$ cat config.mk
export PLATFORM = ihp-sg13g2
export DESIGN_NAME = err_recover_seq
export DESIGN_NICKNAME = d
export VERILOG_FILES = /design/src/rtl/err_recover_seq.sv
export SDC_FILE = /design/constraint.sdc
export NUM_CORES = 1
export LEC_CHECK = 0
export BUFFER_PORTS_ARGS = -buffer_cell sg13g2_buf_2
export CAP_MARGIN = 20
export CORE_UTILIZATION = 25
export DETAILED_ROUTE_END_ITERATION = 12
export PLACE_DENSITY = 0.39
export SLEW_MARGIN = 20
export SYNTH_ARGS = -nofsm -noshare
export SYNTH_HDL_FRONTEND = slang
export SYNTH_SLANG_ARGS = --single-unit
$ cat constraint.sdc
create_clock -name clk -period 2.2 [get_ports clk]
set_input_delay 0.22 -clock clk [delete_from_list [all_inputs] [get_ports clk]]
set_output_delay 0.22 -clock clk [all_outputs]
set_load 0.1 [all_outputs]
$ cat src/rtl/err_recover_seq.sv
// Slice-serial error recovery: rebuilds sum + 2*err one SLICE per cycle,
// with valid/ready handshakes on both sides and a zero-error bypass.
module err_recover_seq #(
  parameter int WIDTH = 32,
  parameter int SLICE = 8
) (
  input  logic             clk,
  input  logic             rst,
  input  logic             in_valid,
  output logic             in_ready,
  input  logic [WIDTH-1:0] in_sum,
  input  logic [WIDTH-1:0] in_err,
  output logic             out_valid,
  input  logic             out_ready,
  output logic [WIDTH-1:0] out_prod,
  output logic             out_ovf,
  output logic             out_fast
);

  localparam int NS = WIDTH / SLICE;
  localparam int KW = (NS > 1) ? $clog2(NS) : 1;
  localparam logic [KW-1:0] K_LAST = KW'(NS - 1);

  localparam logic [1:0] IDLE = 2'd0;
  localparam logic [1:0] ADD  = 2'd1;
  localparam logic [1:0] DONE = 2'd2;

  logic [1:0]       state_reg;
  logic [WIDTH-1:0] a_reg;
  logic [WIDTH-1:0] e_reg;
  logic             emsb_reg;
  logic             c_reg;
  logic [KW-1:0]    k_reg;

  logic [SLICE:0]   slice_sum;
  logic [WIDTH-1:0] a_next;
  int               base;

  // One slice of the carry chain; a_next is the accumulator with slice k replaced.
  always_comb begin
    base      = int'(k_reg) * SLICE;
    slice_sum = {1'b0, a_reg[base +: SLICE]} + {1'b0, e_reg[base +: SLICE]}
                + {{SLICE{1'b0}}, c_reg};
    a_next    = a_reg;
    a_next[base +: SLICE] = slice_sum[SLICE-1:0];
  end

  assign in_ready = (state_reg == IDLE);

  always_ff @(posedge clk) begin
    if (rst) begin
      state_reg <= IDLE;
      a_reg     <= '0;
      e_reg     <= '0;
      emsb_reg  <= 1'b0;
      c_reg     <= 1'b0;
      k_reg     <= '0;
      out_valid <= 1'b0;
      out_prod  <= '0;
      out_ovf   <= 1'b0;
      out_fast  <= 1'b0;
    end else begin
      case (state_reg)
        IDLE: begin
          if (in_valid) begin
            a_reg    <= in_sum;
            e_reg    <= {in_err[WIDTH-2:0], 1'b0};
            emsb_reg <= in_err[WIDTH-1];
            c_reg    <= 1'b0;
            k_reg    <= '0;
            if (in_err == '0) begin
              out_prod  <= in_sum;
              out_ovf   <= 1'b0;
              out_fast  <= 1'b1;
              out_valid <= 1'b1;
              state_reg <= DONE;
            end else begin
              out_fast  <= 1'b0;
              state_reg <= ADD;
            end
          end
        end
        ADD: begin
          a_reg <= a_next;
          c_reg <= slice_sum[SLICE];
          k_reg <= k_reg + 1'b1;
          if (k_reg == K_LAST) begin
            // The shifted-out error MSB carries weight 2^WIDTH, so it only feeds overflow.
            out_prod  <= a_next;
            out_ovf   <= slice_sum[SLICE] | emsb_reg;
            out_valid <= 1'b1;
            k_reg     <= '0;
            state_reg <= DONE;
          end
        end
        DONE: begin
          if (out_ready) begin
            out_valid <= 1'b0;
            state_reg <= IDLE;
          end
        end
        default: state_reg <= IDLE;
      endcase
    end
  end

endmodule
$ cat ihp-sg13g2_excerpts/config.mk
# From ihp-sg13g2/config.mk (excerpt)
# The design's config.mk overrides what is set with ?=.
export DONT_USE_CELLS += \
sg13g2_lgcp_1 \
sg13g2_sighold \
sg13g2_slgcp_1 \
sg13g2_dfrbp_2
export IO_PLACER_V ?= Metal2
export IO_PLACER_H ?= Metal3
export CORE_MARGIN ?= 17.5
export PLACE_DENSITY ?= 0.65
export MIN_ROUTING_LAYER    ?= Metal2
export MAX_ROUTING_LAYER    ?= Metal5
$ cat ihp-sg13g2_excerpts/tech.lef
# From ihp-sg13g2/lef/sg13g2_tech.lef (excerpt)
LAYER Metal1
  TYPE ROUTING ;
  DIRECTION HORIZONTAL ;
  PITCH 0.42 ;
  WIDTH 0.16 ;
END Metal1
LAYER Metal2
  TYPE ROUTING ;
  DIRECTION VERTICAL ;
  PITCH 0.48 ;
  WIDTH 0.20 ;
END Metal2
LAYER Metal3
  TYPE ROUTING ;
  DIRECTION HORIZONTAL ;
  PITCH 0.42 ;
  WIDTH 0.20 ;
END Metal3
LAYER Metal4
  TYPE ROUTING ;
  DIRECTION VERTICAL ;
  PITCH 0.48 ;
  WIDTH 0.20 ;
END Metal4
LAYER Metal5
  TYPE ROUTING ;
  DIRECTION HORIZONTAL ;
  PITCH 0.42 ;
  WIDTH 0.20 ;
END Metal5
# From ihp-sg13g2/lef/sg13g2_stdcell.lef (excerpt)
SITE CoreSite
  CLASS CORE ;
  SIZE 0.48 BY 3.78 ;
END CoreSite
$ cat ihp-sg13g2_excerpts/setRC.tcl
# From ihp-sg13g2/setRC.tcl (excerpt)
# kohm/um and pF/um, for estimates until the routed wires are extracted.
set_layer_rc -layer Metal2 -resistance 2.53519E-03 -capacitance 1.69121E-04
set_layer_rc -layer Metal3 -resistance 1.54329E-03 -capacitance 1.82832E-04
set_layer_rc -layer Metal4 -resistance 6.31424E-04 -capacitance 1.66454E-04
set_layer_rc -layer Metal5 -resistance 6.84051E-04 -capacitance 8.57431E-05
set_wire_rc -signal -resistance 2.07259E-03 -capacitance 1.73072E-04
set_wire_rc -clock -resistance 2.48603E-03 -capacitance 1.44812E-04
$ cat ihp-sg13g2_excerpts/cells.lib
/* An excerpt, not the whole library; the values are those that the flow read. It holds, for a
   selection of cell families, the type with the most instances after synthesis of run 1. It also
   covers part of the worst setup path after layout of run 1. Some of that path's arcs have their
   delay table, with only the index points near the path's slews and loads. Where several tables fit
   an arc's edges, the slowest sets its delay; tables that set no delay on this path are left out.
   Further tables are examples, with their first few index points only. Everything else is left out.
   */
/* ihp-sg13g2/lib/sg13g2_stdcell_typ_1p20V_25C.lib */
library (sg13g2_stdcell_typ_1p20V_25C) {
  delay_model : table_lookup;
  capacitive_load_unit (1,pf);
  leakage_power_unit : "1pW";
  time_unit : "1ns";
  voltage_unit : "1V";
  input_threshold_pct_fall : 50;
  input_threshold_pct_rise : 50;
  nom_temperature : 25;
  nom_voltage : 1.2;
  output_threshold_pct_fall : 50;
  output_threshold_pct_rise : 50;
  slew_lower_threshold_pct_fall : 20;
  slew_lower_threshold_pct_rise : 20;
  slew_upper_threshold_pct_fall : 80;
  slew_upper_threshold_pct_rise : 80;
  operating_conditions (sg13g2_stdcell_typ_1p20V_25C) {
    process : 1;
    temperature : 25;
    voltage : 1.2;
  }
  power_lut_template (POWER_7x7ds1) {
    variable_1 : input_transition_time;
    variable_2 : total_output_net_capacitance;
  }
  lu_table_template (TIMING_DELAY_7x7ds1) {
    variable_1 : input_net_transition;
    variable_2 : total_output_net_capacitance;
  }
  power_lut_template (passive_POWER_7x1ds1) {
    variable_1 : input_transition_time;
  }
  cell (sg13g2_a21oi_1) {
    area : 9.072;
    cell_leakage_power : 114.477;
    pin (Y) {
      direction : "output";
      function : "!((A1*A2)+B1)";
      max_capacitance : 0.3;
    }
    pin (A1) {
      direction : "input";
      capacitance : 0.00301392;
      rise_capacitance : 0.00298592;
      fall_capacitance : 0.00304192;
    }
    pin (A2) {
      direction : "input";
      capacitance : 0.00304949;
      rise_capacitance : 0.00309582;
      fall_capacitance : 0.00300316;
    }
    pin (B1) {
      direction : "input";
      capacitance : 0.00287829;
      rise_capacitance : 0.0029488;
      fall_capacitance : 0.00280779;
    }
  }
  cell (sg13g2_a221oi_1) {
    area : 14.5152;
    pin (Y) {
      direction : "output";
      function : "!((A1*A2)+(B1*B2)+C1)";
      max_capacitance : 0.3;
      timing () {
        related_pin : "A1";
        timing_sense : negative_unate;
        timing_type : combinational;
        when : "(A2 * !B1 * !B2 * !C1)";
        cell_fall (TIMING_DELAY_7x7ds1) {
          index_1 ("0.0186, 0.0966");
          index_2 ("0.001, 0.0234");
          values ( \
            "0.0513112, 0.151401", \
            "0.0874307, 0.193523" \
          );
        }
      }
    }
    pin (A1) {
      direction : "input";
      capacitance : 0.00296655;
      rise_capacitance : 0.00294125;
      fall_capacitance : 0.00299185;
    }
    pin (A2) {
      direction : "input";
      capacitance : 0.00300247;
      rise_capacitance : 0.00305076;
      fall_capacitance : 0.00295419;
    }
    pin (B1) {
      direction : "input";
      capacitance : 0.00292453;
      rise_capacitance : 0.00291621;
      fall_capacitance : 0.00293285;
    }
    pin (B2) {
      direction : "input";
      capacitance : 0.00302059;
      rise_capacitance : 0.00308525;
      fall_capacitance : 0.00295594;
    }
    pin (C1) {
      direction : "input";
      capacitance : 0.0028559;
      rise_capacitance : 0.00293337;
      fall_capacitance : 0.00277843;
    }
  }
  cell (sg13g2_buf_8) {
    area : 23.5872;
    pin (X) {
      direction : "output";
      function : "A";
      max_capacitance : 2.4;
      timing () {
        related_pin : "A";
        timing_sense : positive_unate;
        timing_type : combinational;
        cell_rise (TIMING_DELAY_7x7ds1) {
          index_1 ("0.0966, 0.174");
          index_2 ("0.001, 0.1872");
          values ( \
            "0.0936785, 0.167695", \
            "0.118276, 0.194256" \
          );
        }
      }
    }
    pin (A) {
      direction : "input";
      capacitance : 0.00856578;
      rise_capacitance : 0.00870885;
      fall_capacitance : 0.00842272;
    }
  }
  cell (sg13g2_dfrbpq_1) {
    area : 48.9888;
    cell_leakage_power : 510.516;
    pin (Q) {
      direction : "output";
      function : "IQ";
      max_capacitance : 0.3;
    }
    pin (CLK) {
      direction : "input";
      capacitance : 0.00276968;
      rise_capacitance : 0.00296935;
      fall_capacitance : 0.00253673;
      internal_power () {
        rise_power (passive_POWER_7x1ds1) {
          index_1 ("0.0186, 0.0966, 0.174");
          values ( \
            "0.0110468, 0.0106605, 0.0106869" \
          );
        }
      }
    }
    pin (D) {
      direction : "input";
      capacitance : 0.00141962;
      rise_capacitance : 0.00140953;
      fall_capacitance : 0.00142972;
    }
    pin (RESET_B) {
      direction : "input";
      capacitance : 0.00508666;
      rise_capacitance : 0.00509659;
      fall_capacitance : 0.00507838;
    }
    ff (IQ,IQN) {
      clear : "RESET_B'";
      clocked_on : "CLK";
      next_state : "D";
    }
  }
  cell (sg13g2_nand2_1) {
    area : 7.2576;
    cell_leakage_power : 81.2456;
    pin (Y) {
      direction : "output";
      function : "!(A*B)";
      max_capacitance : 0.3;
      internal_power () {
        related_pin : "B";
        rise_power (POWER_7x7ds1) {
          index_1 ("0.0186, 0.0966");
          index_2 ("0.001, 0.0234");
          values ( \
            "0.00191815, 0.00206323", \
            "0.00176814, 0.00192937" \
          );
        }
      }
    }
    pin (A) {
      direction : "input";
      capacitance : 0.00288593;
      rise_capacitance : 0.00292764;
      fall_capacitance : 0.00284422;
    }
    pin (B) {
      direction : "input";
      capacitance : 0.00297812;
      rise_capacitance : 0.00309603;
      fall_capacitance : 0.0028602;
    }
  }
  cell (sg13g2_nor2_1) {
    area : 7.2576;
    cell_leakage_power : 82.9235;
    pin (Y) {
      direction : "output";
      function : "!(A+B)";
      max_capacitance : 0.3;
    }
    pin (A) {
      direction : "input";
      capacitance : 0.00304068;
      rise_capacitance : 0.00301218;
      fall_capacitance : 0.00306918;
    }
    pin (B) {
      direction : "input";
      capacitance : 0.00291906;
      rise_capacitance : 0.00299277;
      fall_capacitance : 0.00284534;
    }
  }
  cell (sg13g2_o21ai_1) {
    area : 9.072;
    pin (Y) {
      direction : "output";
      function : "!((A1+A2)*B1)";
      max_capacitance : 0.3;
      timing () {
        related_pin : "A1";
        timing_sense : negative_unate;
        timing_type : combinational;
        cell_rise (TIMING_DELAY_7x7ds1) {
          index_1 ("0.0186, 0.0966");
          index_2 ("0.001, 0.0234");
          values ( \
            "0.0668415, 0.223627", \
            "0.0953483, 0.256032" \
          );
        }
      }
    }
    pin (A1) {
      direction : "input";
      capacitance : 0.00337155;
      rise_capacitance : 0.00346418;
      fall_capacitance : 0.00327892;
    }
    pin (A2) {
      direction : "input";
      capacitance : 0.0033406;
      rise_capacitance : 0.00352754;
      fall_capacitance : 0.00315366;
    }
    pin (B1) {
      direction : "input";
      capacitance : 0.00320963;
      rise_capacitance : 0.00329962;
      fall_capacitance : 0.00311964;
    }
  }
  cell (sg13g2_or2_1) {
    area : 9.072;
    pin (X) {
      direction : "output";
      function : "(A+B)";
      max_capacitance : 0.3;
      timing () {
        related_pin : "A";
        timing_sense : positive_unate;
        timing_type : combinational;
        cell_rise (TIMING_DELAY_7x7ds1) {
          index_1 ("0.174, 0.3294");
          index_2 ("0.001, 0.0234");
          values ( \
            "0.117497, 0.184864", \
            "0.152188, 0.221451" \
          );
        }
      }
    }
    pin (A) {
      direction : "input";
      capacitance : 0.00246875;
      rise_capacitance : 0.0024593;
      fall_capacitance : 0.00247819;
    }
    pin (B) {
      direction : "input";
      capacitance : 0.00229712;
      rise_capacitance : 0.00234896;
      fall_capacitance : 0.00224527;
    }
  }
}
======== Word level (Yosys, flattened, before mapping) ========
Index checks and enable logic that the tools add are counted.
word-level totals
  flip-flop bits (word level) ............. 104
  output and inout bits ................... 36
  input bits .............................. 68
cells by class
  muxes and demuxes ....................... 27
  add/sub/neg operators ................... 4
  shift operators ......................... 4
  reductions and logical operators ........ 9
  eq/ne operators ......................... 7
  bitwise logic cells ..................... 1
operator list
  cell                       count
  $mux W32                   4
  $pmux W32 S2               2
  $shiftx A32 B6 Y8          2
  $neg A5 Y33                1
  $shift A8 B33 Y32 const A  1
  $shiftx A8 B33 Y32         1
  $bwmux W32                 1
  $logic_not A32 Y1          1
  $mux W2                    6
  $add A8 B8 Y9              1
  $add A9 B1 Y9              1
  $mux W1                    9
  $ne A2 B2 Y1 const B       3
  $pmux W2 S3                1
  $reduce_and A5 Y1          1
  $eq A2 B2 Y1 const B       2
  $pmux W1 S2                2
  $pmux W2 S2                1
  $reduce_and A2 Y1          2
  $reduce_and A4 Y1          1
  $pmux W1 S3                1
  $reduce_and A3 Y1          1
  $reduce_bool A3 Y1         1
  $add A2 B1 Y2 const B      1
  other kinds (5)            5

======== Depth between registers and ports, before layout ========
Gate-level depths: netlist of run 1.
  depth after elaboration ................. 7
  gate-level depth with buffers ........... 13
  depth with buffers taken out ............ 9

======== Least setup slack after synthesis of run 1 ========
OpenSTA, ideal clock, no wires.
  kind .................................... register to register
  from .................................... register state_reg[0]
  to ...................................... register out_prod[21]
  stages on the path, launching flop included .. 10
  required time ........................... 2.062 ns
  arrival ................................. 1.856 ns
  path slack .............................. 0.205 ns
  period minus slack after synthesis ...... 1.995 ns
  cells stage by stage .................... dfrbpq_1 -> buf_1 -> nor2_1 -> and2_1 -> buf_1 -> o21ai_1 -> buf_1 -> buf_1 -> buf_1 -> a221oi_1
on the way
  longest elaborated chain between the ends .. 3
  elaborated cells on any way between the ends .. 8
  classes of those cells .................. eq/ne: 4; mux: 1; reduce/logical: 3
RTL lines
  what                                                         RTL line  RTL
  start: declaration                                           28        logic [1:0] state_reg;
  start signal: assignment                                     52        state_reg <= IDLE;
  start signal: assignment                                     76        state_reg <= DONE;
  start signal: assignment                                     79        state_reg <= ADD;
  $logic_not A2 Y1 (*)                                         --
  via in_ready                                                 10        output logic in_ready,
  $ne A2 B1 Y1 (no source line), or another cell as far along  --
  $reduce_and A4 Y1 (no source line)                           --
  end signal: assignment                                       72        out_prod <= in_sum;
  end signal: assignment                                       89        out_prod <= a_next;
  end: declaration                                             15        output logic [WIDTH-1:0] out_prod,
Mark *: on every way through the listed nets, which the timed path passes. The rest lies on a longest branch.
A chain may end at the register's enable or synchronous reset.

======== Worst setup path after layout of run 1 ========
  from .................................... register k_reg[0]
  to ...................................... register a_reg[7]
on the way
  longest elaborated chain between the ends .. 6
  elaborated cells on any way between the ends .. 9
  classes of those cells .................. add/sub: 3; shift: 4; mux: 2
RTL lines
  what                      RTL line  RTL
  start: declaration        33        logic [KW-1:0] k_reg;
  start signal: assignment  86        k_reg <= k_reg + 1'b1;
  $shiftx A32 B6 Y8         42        slice_sum = {1'b0, a_reg[base +: SLICE]} + {1'b0, e_reg[base +: SLICE]}
  $add A8 B8 Y9             42
  $add A9 B1 Y9             43        + {{SLICE{1'b0}}, c_reg};
  $shiftx A8 B33 Y32        45        a_next[base +: SLICE] = slice_sum[SLICE-1:0];
  $bwmux W32 (*)            45
  $pmux W32 S2 (*)          63        case (state_reg)
  end signal: assignment    66        a_reg <= in_sum;
  end signal: assignment    84        a_reg <= a_next;
  end: declaration          29        logic [WIDTH-1:0] a_reg;
Every way passes the cells marked *; elsewhere a longest branch is shown, timed or not.

======== The excerpt's cells in the synthesized netlist of run 1 ========
cells by type
  cell type         count  area of all instances (um^2)
  nand2_1           150    1088.6
  dfrbpq_1          104    5094.8
  a21oi_1           98     889.1
  nor2_1            56     406.4
  o21ai_1           44     399.2
  a221oi_1          17     246.8
  or2_1             8      72.6
  other types (24)  255    2953.2
  all cells         732    11150.7

======== Cell delays on the worst setup path of the routed design of run 1 ========
Loads are pin plus wire capacitance. Wire resistance can move a delay away from a plain table lookup.
launch
  kind .................................... register to register
  clock arrival at the launching flip-flop .. 0.3007 ns
arc by arc
  cell type  timing arc  transitions   wire delay to the input (ns)  input transition (ns)  fanout  output load (pF)  cell delay (ns)
  dfrbpq_2   CLK to Q    rise to rise  0.0000                        0.0298                 6       0.0452            0.2419
  buf_8      A to X      rise to rise  0.0002                        0.1011                 8       0.0543            0.1160
  buf_1      A to X      rise to rise  0.0008                        0.0418                 4       0.0214            0.1192
  nor2b_1    B_N to Y    rise to rise  0.0001                        0.0942                 1       0.0036            0.1199
  a221oi_1   A2 to Y     rise to fall  0.0000                        0.0573                 1       0.0050            0.0900
  a221oi_1   C1 to Y     fall to rise  0.0000                        0.0782                 4       0.0202            0.2279
  a21oi_2    A1 to Y     rise to fall  0.0003                        0.3069                 3       0.0117            0.1384
  a221oi_1   A2 to Y     fall to rise  0.0001                        0.0962                 2       0.0112            0.2400
  or2_1      A to X      rise to rise  0.0001                        0.2035                 1       0.0040            0.1331
  a221oi_1   A1 to Y     rise to fall  0.0000                        0.0328                 1       0.0027            0.0654
  buf_1      A to X      fall to fall  0.0000                        0.0727                 4       0.0267            0.1388
  mux2_1     S to X      fall to fall  0.0004                        0.0890                 1       0.0045            0.1461
  o21ai_1    A1 to Y     fall to rise  0.0000                        0.0387                 1       0.0028            0.0870
at the end point
  arrival ................................. 2.1665 ns
  required time ........................... 2.3744 ns
  path slack .............................. 0.2079 ns

==> flow_summary.toml, run 1 <==
[global_route]
grt_pass1_wl_mm = 45.4
antenna_found_initial = 0
grtUsageTotal = 0.0668
grt_pass1_vias = 6159
grt_max_degree = 17
grt_overflow = 0

[place]
dpl.hpwl_mm = 24.4
gp_congestion = 0.519
portBuffers = 103
dpl-instance-area_sq_um = 13000

[die]
core_sq_um = 43800
io_pins = 104
rows = 55
tap_cells = 0
die_x_um = 246
die_y_um = 246
die-area_sq_um = 60600
start_util = 0.255

[timing]
worstMarginPinSlew_ns = 0.434
drv_fanout = 1
setup_violations = 0
rsz0062_at_grt = "false"
final.period_utilization = 0.906
hold_viol_final = 0
fin_skew_ns = 0.00800
finalSetupTns_ns = 0
timing.fmax_mhz = 502
slew_violations = 0
layout_min_cycle_time_ns = 1.99
slew_headroom = 0.827

[synthesis]
synth_seq_cells = 104
synth_area_sq_um = 11200
synth_area_leaders = "dfrbpq_1 (46%), nand2_1 (9.8%), a21oi_1 (8.0%), mux4_1 (5.1%), nor2_1 (3.6%)"
synth.avg_cell_area_sq_um = 15.2
synth_commonest_cells = "nand2_1 (150), dfrbpq_1 (104), a21oi_1 (98)"
yosysTopAreaCell = "dfrbpq_1"
netlist-cell-type-count = 31
yosysWarningCount = 1
syn-instance-count = 732
netlist.area_leader.share = 0.457
synth_flop_cell = "dfrbpq_1"
yosysMostFrequentCell = "nand2_1"
ys_seq_area_frac = 0.457

[clocking]
htree_levels = 4
hold_buffers = 0
postCtsSetupBuffers = 0
clk_pin_slew_ns = 0.03
numCtsBuffers = 17
clock-sinks = 104
clock_path_buffers = 2
insertion_delay_ns = 0.31
clock-root-buffer = "buf_8"
tritoncts = "done"

[power]
combPwrFrac = 0.212
p_sw_uw = 1530
sw_frac_of_total = 0.261
max-vdd-ir-drop_mv = 7.07
power_density_nw_per_um2 = 425
p_leak_uw = 1.92
seq_power_share = 0.497
p_int_uw = 4330
p_clk_frac = 0.291

[route]
drt_iter0_drc = 212
drtPass1Iterations = 4
routed_via_density = 5.76
drt_wl_total_mm = 30.0
num_vias = 5696
metal2Wirelength_mm = 15.1
dr_wl_metal4_um = 613
postRouteAntennaNets = 0
dr_wl_metal3_mm = 14.3
drcViolationCount = 0
wire_per_inst_um = 30.3

[worst_setup_path]
cp.arrival_ns = 2.17
cp.required_ns = 2.37
crit_fanout = 8
setup.worst_path.class = "register to register"
critPathLaunchType = "register"
end_kind = "register"
rrSetupSlack_ns = 0.21

[run]
drv_cap = 0

[layout]
final_area_sq_um = 13800
antenna_cells = 0
register_area_sq_um = 5100
area_growth_pct = 23.6
multi_input_area_sq_um = 5410
layout-drive-gt1-share = 0.138
fillers = 2991
layout.nets = 1051

[hold_path]
hp-class = "primary input to register"

[run_status]
status = "finished, violations left"
violations = "fanout limit"
logic make-up after synthesis:
family,after synthesis,share of synthesized area
flops,104,0.457
xor+xnor,15,0.0195
compound gates,185,0.165
mux,24,0.0659
other cells,1,0.000651
simple gates,323,0.235
buf+inv,80,0.0573
per-stage QoR:
| step | util | power [uW] | hold WS (ns) | cells | setup slack [ns] |
|---|---|---|---|---|---|
| after detailed placement | 0.296 | 4190 | 0.280 | 964 | 0.117 |
| after CTS | 0.314 | 5930 | 0.0493 | 989 | 0.0855 |
| final | 0.315 | 5860 | 0.0900 | 989 | 0.208 |
| after global routing | 0.315 | 6140 | 0.0553 | 989 | 0.0112 |
| after floorplan | - | 3790 | 0.272 | 835 | 0.205 |
| after global placement | 0.296 | 4210 | 0.280 | 964 | 0.0877 |
layer usage:
metal,vias up,GRT usage,part of all wire
Metal2,2585,0.158,0.50
Metal1,3046,-,-
Metal3,65,0.113,0.48
Metal4,0,0,0.020
Metal5,-,0,0
cell type report:
type                            instances  share of cell area
Sequential cell                       104               0.370
Clock inverter                          8             0.00316
Inverter                               26              0.0103
Clock buffer                           17              0.0544
Timing Repair Buffer                  183               0.115
Multi-Input combinational cell        547               0.393
Tie cell                              104              0.0548
worst paths after layout:
kind	start	depth (start not counted)	to
max	k_reg[0]$_SDFFE_PP0P_	12	a_reg[7]$_SDFFE_PP0P_
min	in_err[30]	3	e_reg[31]$_SDFFE_PP0P_
max reg2reg	k_reg[0]$_SDFFE_PP0P_	12	a_reg[7]$_SDFFE_PP0P_
min reg2reg	out_prod[12]$_SDFFE_PP0P_	2	out_prod[12]$_SDFFE_PP0P_
worst max-delay path, stage by stage (launching register included):
cell and delay, ns:
dfrbpq_2 0.24, buf_8 0.12, buf_1 0.12, nor2b_1 0.12, a221oi_1 0.09, a221oi_1 0.23, a21oi_2 0.14, a221oi_1 0.24
or2_1 0.13, a221oi_1 0.07, buf_1 0.14, mux2_1 0.15, o21ai_1 0.09
repair_timing:
| item | CTS | global route |
|---|---|---|
| gates resized for setup | 0 | 3 |
| endpoints found under the setup margin | 0 | 13 |
| hold endpoints to repair | 0 | 0 |
power by group through the flow:
| stage | clock (uW) | combinational, uW | sequential (uW) |
|---|---|---|---|
| global placement | 0 | 1260 | 2940 |
| detailed placement | 0 | 1250 | 2940 |
| finish | 1710 | 1240 | 2910 |
| CTS | 1760 | 1260 | 2910 |
| floorplan | 0 | 711 | 3080 |
| global route | 1830 | 1370 | 2930 |
layout by cell type (no fill, tap or decap), drive strengths merged, types with 12 or more instances in the layout:
master  synthesis  final
nor3           12     12
dfrbpq        104    104
nand2         150    150
a21oi          99     99
o21ai          44     44
buf            54    200
and2           19     19
tiehi           1    104
mux4           15     15
a221oi         17     17
a22oi          16     16
inv            26     34
nand3          36     36
nor2           58     58
No activity file was read; power rests on OpenSTA's default activity.
==> run 2, diff against run 1 <==
--- a/config.mk
+++ b/config.mk
@@ -5,11 +5,12 @@
 export SDC_FILE = /design/constraint.sdc
 export NUM_CORES = 1
 export LEC_CHECK = 0
+export ABC_AREA = 1
 export BUFFER_PORTS_ARGS = -buffer_cell sg13g2_buf_2
 export CAP_MARGIN = 20
 export CORE_UTILIZATION = 25
 export DETAILED_ROUTE_END_ITERATION = 12
-export PLACE_DENSITY = 0.39
+export PLACE_DENSITY = 0.5
 export SLEW_MARGIN = 20
 export SYNTH_ARGS = -nofsm -noshare
 export SYNTH_HDL_FRONTEND = slang
==> flow_summary.toml, run 2 <==
[global_route]
grt_max_degree = 17
grt_pass1_vias = 5463
grtUsageTotal = 0.0601
grt_pass1_wl_mm = 36.8
grt_overflow = 0
antenna_found_initial = 0

[route]
drtPass1Iterations = 4
postRouteAntennaNets = 0
drcViolationCount = 0
num_vias = 5103
dr_wl_metal4_um = 333
metal2Wirelength_mm = 11.6
drt_wl_total_mm = 24.7
wire_per_inst_um = 26.7
routed_via_density = 5.50
dr_wl_metal3_mm = 12.8
drt_iter0_drc = 153

[worst_setup_path]
end_kind = "register"
cp.arrival_ns = 2.19
cp.required_ns = 2.38
critPathLaunchType = "register"
setup.worst_path.class = "register to register"
crit_fanout = 8
rrSetupSlack_ns = 0.20

[clocking]
htree_levels = 4
clk_pin_slew_ns = 0.03
numCtsBuffers = 17
insertion_delay_ns = 0.31
clock-root-buffer = "buf_8"
clock_path_buffers = 2
clock-sinks = 104
tritoncts = "done"

[power]
seq_power_share = 0.426
combPwrFrac = 0.390
p_sw_uw = 3490
power_density_nw_per_um2 = 717
p_total_uw = 9110
p_clk_frac = 0.184
p_int_uw = 5620
max-vdd-ir-drop_mv = 16.6
p_leak_uw = 1.70
sw_frac_of_total = 0.383

[run_status]
violations = "fanout limit"
status = "finished, violations left"

[die]
die_x_um = 235
tap_cells = 0
start_util = 0.256
rows = 52
die-area_sq_um = 55400
io_pins = 104
die_y_um = 235
core_sq_um = 39200

[synthesis]
synth_compound_area_frac = 0.261
synth_flop_cell = "dfrbpq_1"
yosysTopAreaCell = "dfrbpq_1"
synth_area_sq_um = 10000
ys_seq_area_frac = 0.508
yosysMostFrequentCell = "a21oi_1"
syn-instance-count = 669
post_synth_and_or_nand_nor_area_fraction = 0.129
synth_xor_area_frac = 0.0203
netlist-cell-type-count = 28
synthMuxAreaShare = 0
netlist.area_leader.share = 0.508
synth_comb_area_leader = "compound AO/OA/AOI/OAI gates"
synth_commonest_cells = "a21oi_1 (127), dfrbpq_1 (104), o21ai_1 (100)"
synth.avg_cell_area_sq_um = 15.0
synth_seq_cells = 104
synth_area_leaders = "dfrbpq_1 (51%), a21oi_1 (11%), o21ai_1 (9.0%), nand2_1 (5.4%), a22oi_1 (4.2%)"
yosysWarningCount = 1

[place]
portBuffers = 103
dpl.hpwl_mm = 20.4
place_ws_ns = 0.146
gp_congestion = 0.538

[run]
drv_cap = 0

[layout]
area_growth_pct = 26.7
final_core_util = 0.324
layout-drive-gt1-share = 0.178
layout.nets = 990
final_common_cell = "a21oi_1"
layout_common_cells = "a21oi_1 (127), buf_2 (115), tiehi (104), dfrbpq_1 (102), o21ai_1 (100)"
antenna_cells = 0

[timing]
slew_headroom = 0.880
setup_violations = 0
rsz0062_at_grt = "false"
timing.fmax_mhz = 499
hold_viol_final = 0
slew_violations = 0
final.period_utilization = 0.910
drv_fanout = 1
finalSetupTns_ns = 0
layout_min_cycle_time_ns = 2.00
worstMarginPinSlew_ns = 0.300
fin_skew_ns = 0.0177
layout_setup_ws_ns = 0.198

[hold_path]
hp-class = "primary input to register"
-- run 2: cell count changes in the layout (fill, tap and decap cells not counted), moves of 12 or more --
| cell | delta |
|---|---|
| mux4_1 | -15 |
| inv_1 | +45 |
| nand3_1 | -24 |
| o21ai_1 | +56 |
| and2_1 | -19 |
| nand2_1 | -75 |
| nor3_1 | -12 |
| nor2_1 | -36 |
| a22oi_1 | +23 |
| a21oi_1 | +29 |
| nand2_2 | +14 |
-- run 2: final timing paths --
path                                             from                   endpoint  cells past startpoint
worst min register to register  e_reg[1]$_SDFFE_PP0P_      e_reg[1]$_SDFFE_PP0P_                      2
worst max register to register  k_reg[0]$_SDFFE_PP0P_   out_prod[6]$_SDFFE_PP0P_                     19
worst max-delay path            k_reg[0]$_SDFFE_PP0P_   out_prod[6]$_SDFFE_PP0P_                     19
worst min-delay path                              rst  state_reg[0]$_SDFFE_PP0P_                      2
-- run 2: area by class of cell --
type	count	area [sq um]
fill	2669	26500
sequential	104	5100
multi-input combinational	443	4120
timing repair buffer	178	1530
tie	104	755
clock buffer	17	749
inverter	74	415
clock inverter	8	43.5
-- run 2: repair_timing --
item,CTS,global route
hold buffers,0,0
gates resized for setup,0,3
endpoints found under the setup margin,0,14
setup buffers,0,0
-- run 2: kinds of logic after synthesis --
family	Yosys count
XOR/XNOR	14
flip-flops	104
AND/OR/NAND/NOR	154
other	1
AO/OA/AOI/OAI	275
buffers and inverters	121
-- run 2: metrics by stage --
| step | hold slack, ns | area [sq um] | instances |
|---|---|---|---|
| floorplan | 0.266 | 10800 | 772 |
| global placement | 0.280 | 11900 | 903 |
| detailed placement | 0.283 | 11900 | 903 |
| CTS | 0.0707 | 12700 | 928 |
| global route | 0.0977 | 12700 | 928 |
| finish | 0.0942 | 12700 | 928 |
-- run 2: power by group through the flow --
stage | clock (uW) | combinational (uW) | sequential (uW)
after floorplan | 0 | 1650 | 4760
after global placement | 0 | 3560 | 3920
after detailed placement | 0 | 3580 | 3920
after CTS | 1720 | 3590 | 3900
after global routing | 1790 | 3890 | 3950
final | 1680 | 3550 | 3890
-- run 2: critical path: stages, from the launching register on --
cell      delay [ns]
dfrbpq_2        0.23
inv_4           0.04
nand2_1         0.08
buf_2           0.14
o21ai_1         0.12
nor2_1          0.07
xnor2_1         0.12
o21ai_1         0.16
nand2_1         0.09
nand2_2         0.05
nand2_2         0.05
nand2_2         0.05
nand2_2         0.05
nand2_2         0.04
nand2_2         0.05
nand2_2         0.05
xnor2_1         0.20
nand2_1         0.11
a22oi_1         0.12
a21oi_1         0.08
-- run 2: routing by layer --
layer	vias up	share of wire	GRT usage
Metal1	2786	-	-
Metal2	2269	0.47	0.127
Metal3	48	0.52	0.114
Metal4	0	0.013	0.000394
Metal5	-	0	0
==> run 3, diff against run 2 <==
--- a/config.mk
+++ b/config.mk
@@ -6,11 +6,12 @@
 export NUM_CORES = 1
 export LEC_CHECK = 0
 export ABC_AREA = 1
-export BUFFER_PORTS_ARGS = -buffer_cell sg13g2_buf_2
 export CAP_MARGIN = 20
 export CORE_UTILIZATION = 25
 export DETAILED_ROUTE_END_ITERATION = 12
-export PLACE_DENSITY = 0.5
+export DONT_BUFFER_PORTS = 1
+export MAX_ROUTING_LAYER = Metal4
+export PLACE_DENSITY = 0.47
 export SLEW_MARGIN = 20
 export SYNTH_ARGS = -nofsm -noshare
 export SYNTH_HDL_FRONTEND = slang
==> flow_summary.toml, run 3 (synthesized netlist as in run 2, its figures left out) <==
[clocking]
numCtsBuffers = 17
clock_path_buffers = 2
clk_pin_slew_ns = 0.03
clock-root-buffer = "buf_8"
tritoncts = "done"
insertion_delay_ns = 0.31
htree_levels = 4
clock-sinks = 104

[layout]
final_cells = 833
layout_common_cells = "a21oi_1 (127), tiehi (104), dfrbpq_1 (102), o21ai_1 (100), inv_1 (78)"
antenna_cells = 0
final_common_cell = "a21oi_1"
final_core_util = 0.302
layout.nets = 895
area_growth_pct = 18.3
layout-drive-gt1-share = 0.0744

[route]
drt_iter0_drc = 210
dr_wl_metal4_um = 432
num_vias = 4825
wire_per_inst_um = 30.4
drcViolationCount = 0
postRouteAntennaNets = 0
routed_via_density = 5.79
drt_wl_total_mm = 25.3
drtPass1Iterations = 4
dr_wl_metal3_mm = 13.0
metal2Wirelength_mm = 11.9

[timing]
layout_min_cycle_time_ns = 1.97
timing.fmax_mhz = 509
hold_viol_final = 0
final.period_utilization = 0.893
slew_violations = 0
setup_violations = 0
drv_fanout = 1
slew_headroom = 0.814
fin_skew_ns = 0.0194
rsz0062_at_grt = "false"
worstMarginPinSlew_ns = 0.467

[worst_setup_path]
r2r-start = "k_reg[0]$_SDFFE_PP0P_"
reg2regPathDepth = 20
cp.arrival_ns = 2.14
r2r-end = "out_prod[14]$_SDFFE_PP0P_"
crit_fanout = 8
rrSetupSlack_ns = 0.23
setup.worst_path.class = "register to register"
end_kind = "register"
critPathLaunchType = "register"
cp.required_ns = 2.38

[die]
core_sq_um = 39200
tap_cells = 0
die-area_sq_um = 55400
io_pins = 104
die_y_um = 235
rows = 52
die_x_um = 235
start_util = 0.256

[place]
place_inst = 799
portBuffers = 0
gp_congestion = 0.683
dpl.hpwl_mm = 20.6

[run_status]
violations = "fanout limit"
status = "finished, violations left"

[global_route]
grt_max_degree = 17
antenna_found_initial = 0
grt_pass1_vias = 5143
grtUsageTotal = 0.0854
grt_pass1_wl_mm = 37.1
grt_overflow = 0

[hold_path]
holdCritStartpoint = "rst"
worst_hold_path.endpoint = "out_prod[23]$_SDFFE_PP0P_"
hold_depth = 2
hp-class = "primary input to register"

[run]
drv_cap = 0

[power]
p_leak_uw = 1.76
power_density_nw_per_um2 = 757
max-vdd-ir-drop_mv = 14.4
==> run 3: cell types whose count changed in the layout (fill, tap and decap cells not counted), sizes merged <==
cell and change:
buf -96, dlygate4sd3 +1
==> run 3: metal layers <==
layer,share of wire,global-route usage
Metal2,0.47,0.135
Metal3,0.51,0.113
Metal4,0.017,0
Metal5,0,-
==> run 3: timing repair <==
item / in CTS / in global routing
setup buffers: 0 / 8
hold buffers: 1 / 0
hold endpoints to repair: 7 / 0
pin swaps: 0 / 3
setup endpoints to repair: 2 / 31
gates resized for setup: 1 / 6
==> run 3: critical path, stage by stage, from the launching register on <==
cell and delay [ns]:
dfrbpq_2 0.24, inv_4 0.05, nor2_2 0.06, buf_2 0.11, buf_1 0.16, nand2_1 0.08, nand3_1 0.07, xor2_1 0.15
nand2_1 0.09, nand2_2 0.05, nand2_2 0.05, nand2_2 0.05, nand2_2 0.05, nand2_2 0.04, nand2_2 0.05, nand2_2 0.05
xnor2_1 0.13, buf_2 0.12, nand2_1 0.05, a22oi_1 0.12, a21oi_1 0.08
==> run 3: worst max-delay path by stage <==
stage          slack (ns)                   endpoint                       from  cells after the start
4_1_cts              0.06     a_reg[30]$_SDFFE_PP0P_      k_reg[1]$_SDFFE_PP0P_                     16
3_3_place_gp        0.003     a_reg[30]$_SDFFE_PP0P_      k_reg[1]$_SDFFE_PP0P_                     16
2_1_floorplan        0.48  out_prod[27]$_SDFFE_PP0P_  state_reg[1]$_SDFFE_PP0P_                      9
3_5_place_dp        -0.01     a_reg[30]$_SDFFE_PP0P_      k_reg[1]$_SDFFE_PP0P_                     16
6_report             0.23  out_prod[14]$_SDFFE_PP0P_      k_reg[0]$_SDFFE_PP0P_                     20
5_1_grt              0.04      a_reg[6]$_SDFFE_PP0P_      k_reg[0]$_SDFFE_PP0P_                     20
==> run 3: report_power, final <==
group	switching, uW	internal [uW]	total, uW
Sequential	1340	3560	4900
Combinational	1570	825	2390
Clock	580	1100	1680
==> run 3: stage by stage <==
stage	worst slack, ns	instance area (sq um)	hold WS [ns]	TNS [ns]	total power [uW]
final	0.235	11900	0.0200	0	8980
after global routing	0.0396	11900	0.00402	0	9480
after CTS	0.0582	11800	0.0211	0	8980
after detailed placement	-0.0105	11000	0.282	-0.0160	7280
after global placement	0.00308	11000	0.279	0	7280
after floorplan	0.477	10800	0.266	0	6410
==> run 3: area by class of cell <==
type | instances | area, sq um
Clock buffer | 17 | 749
Clock inverter | 8 | 43.5
Fill cell | 2647 | 27400
Inverter | 74 | 417
Multi-Input combinational cell | 443 | 4120
Sequential cell | 104 | 5100
Tie cell | 104 | 755
Timing Repair Buffer | 83 | 684
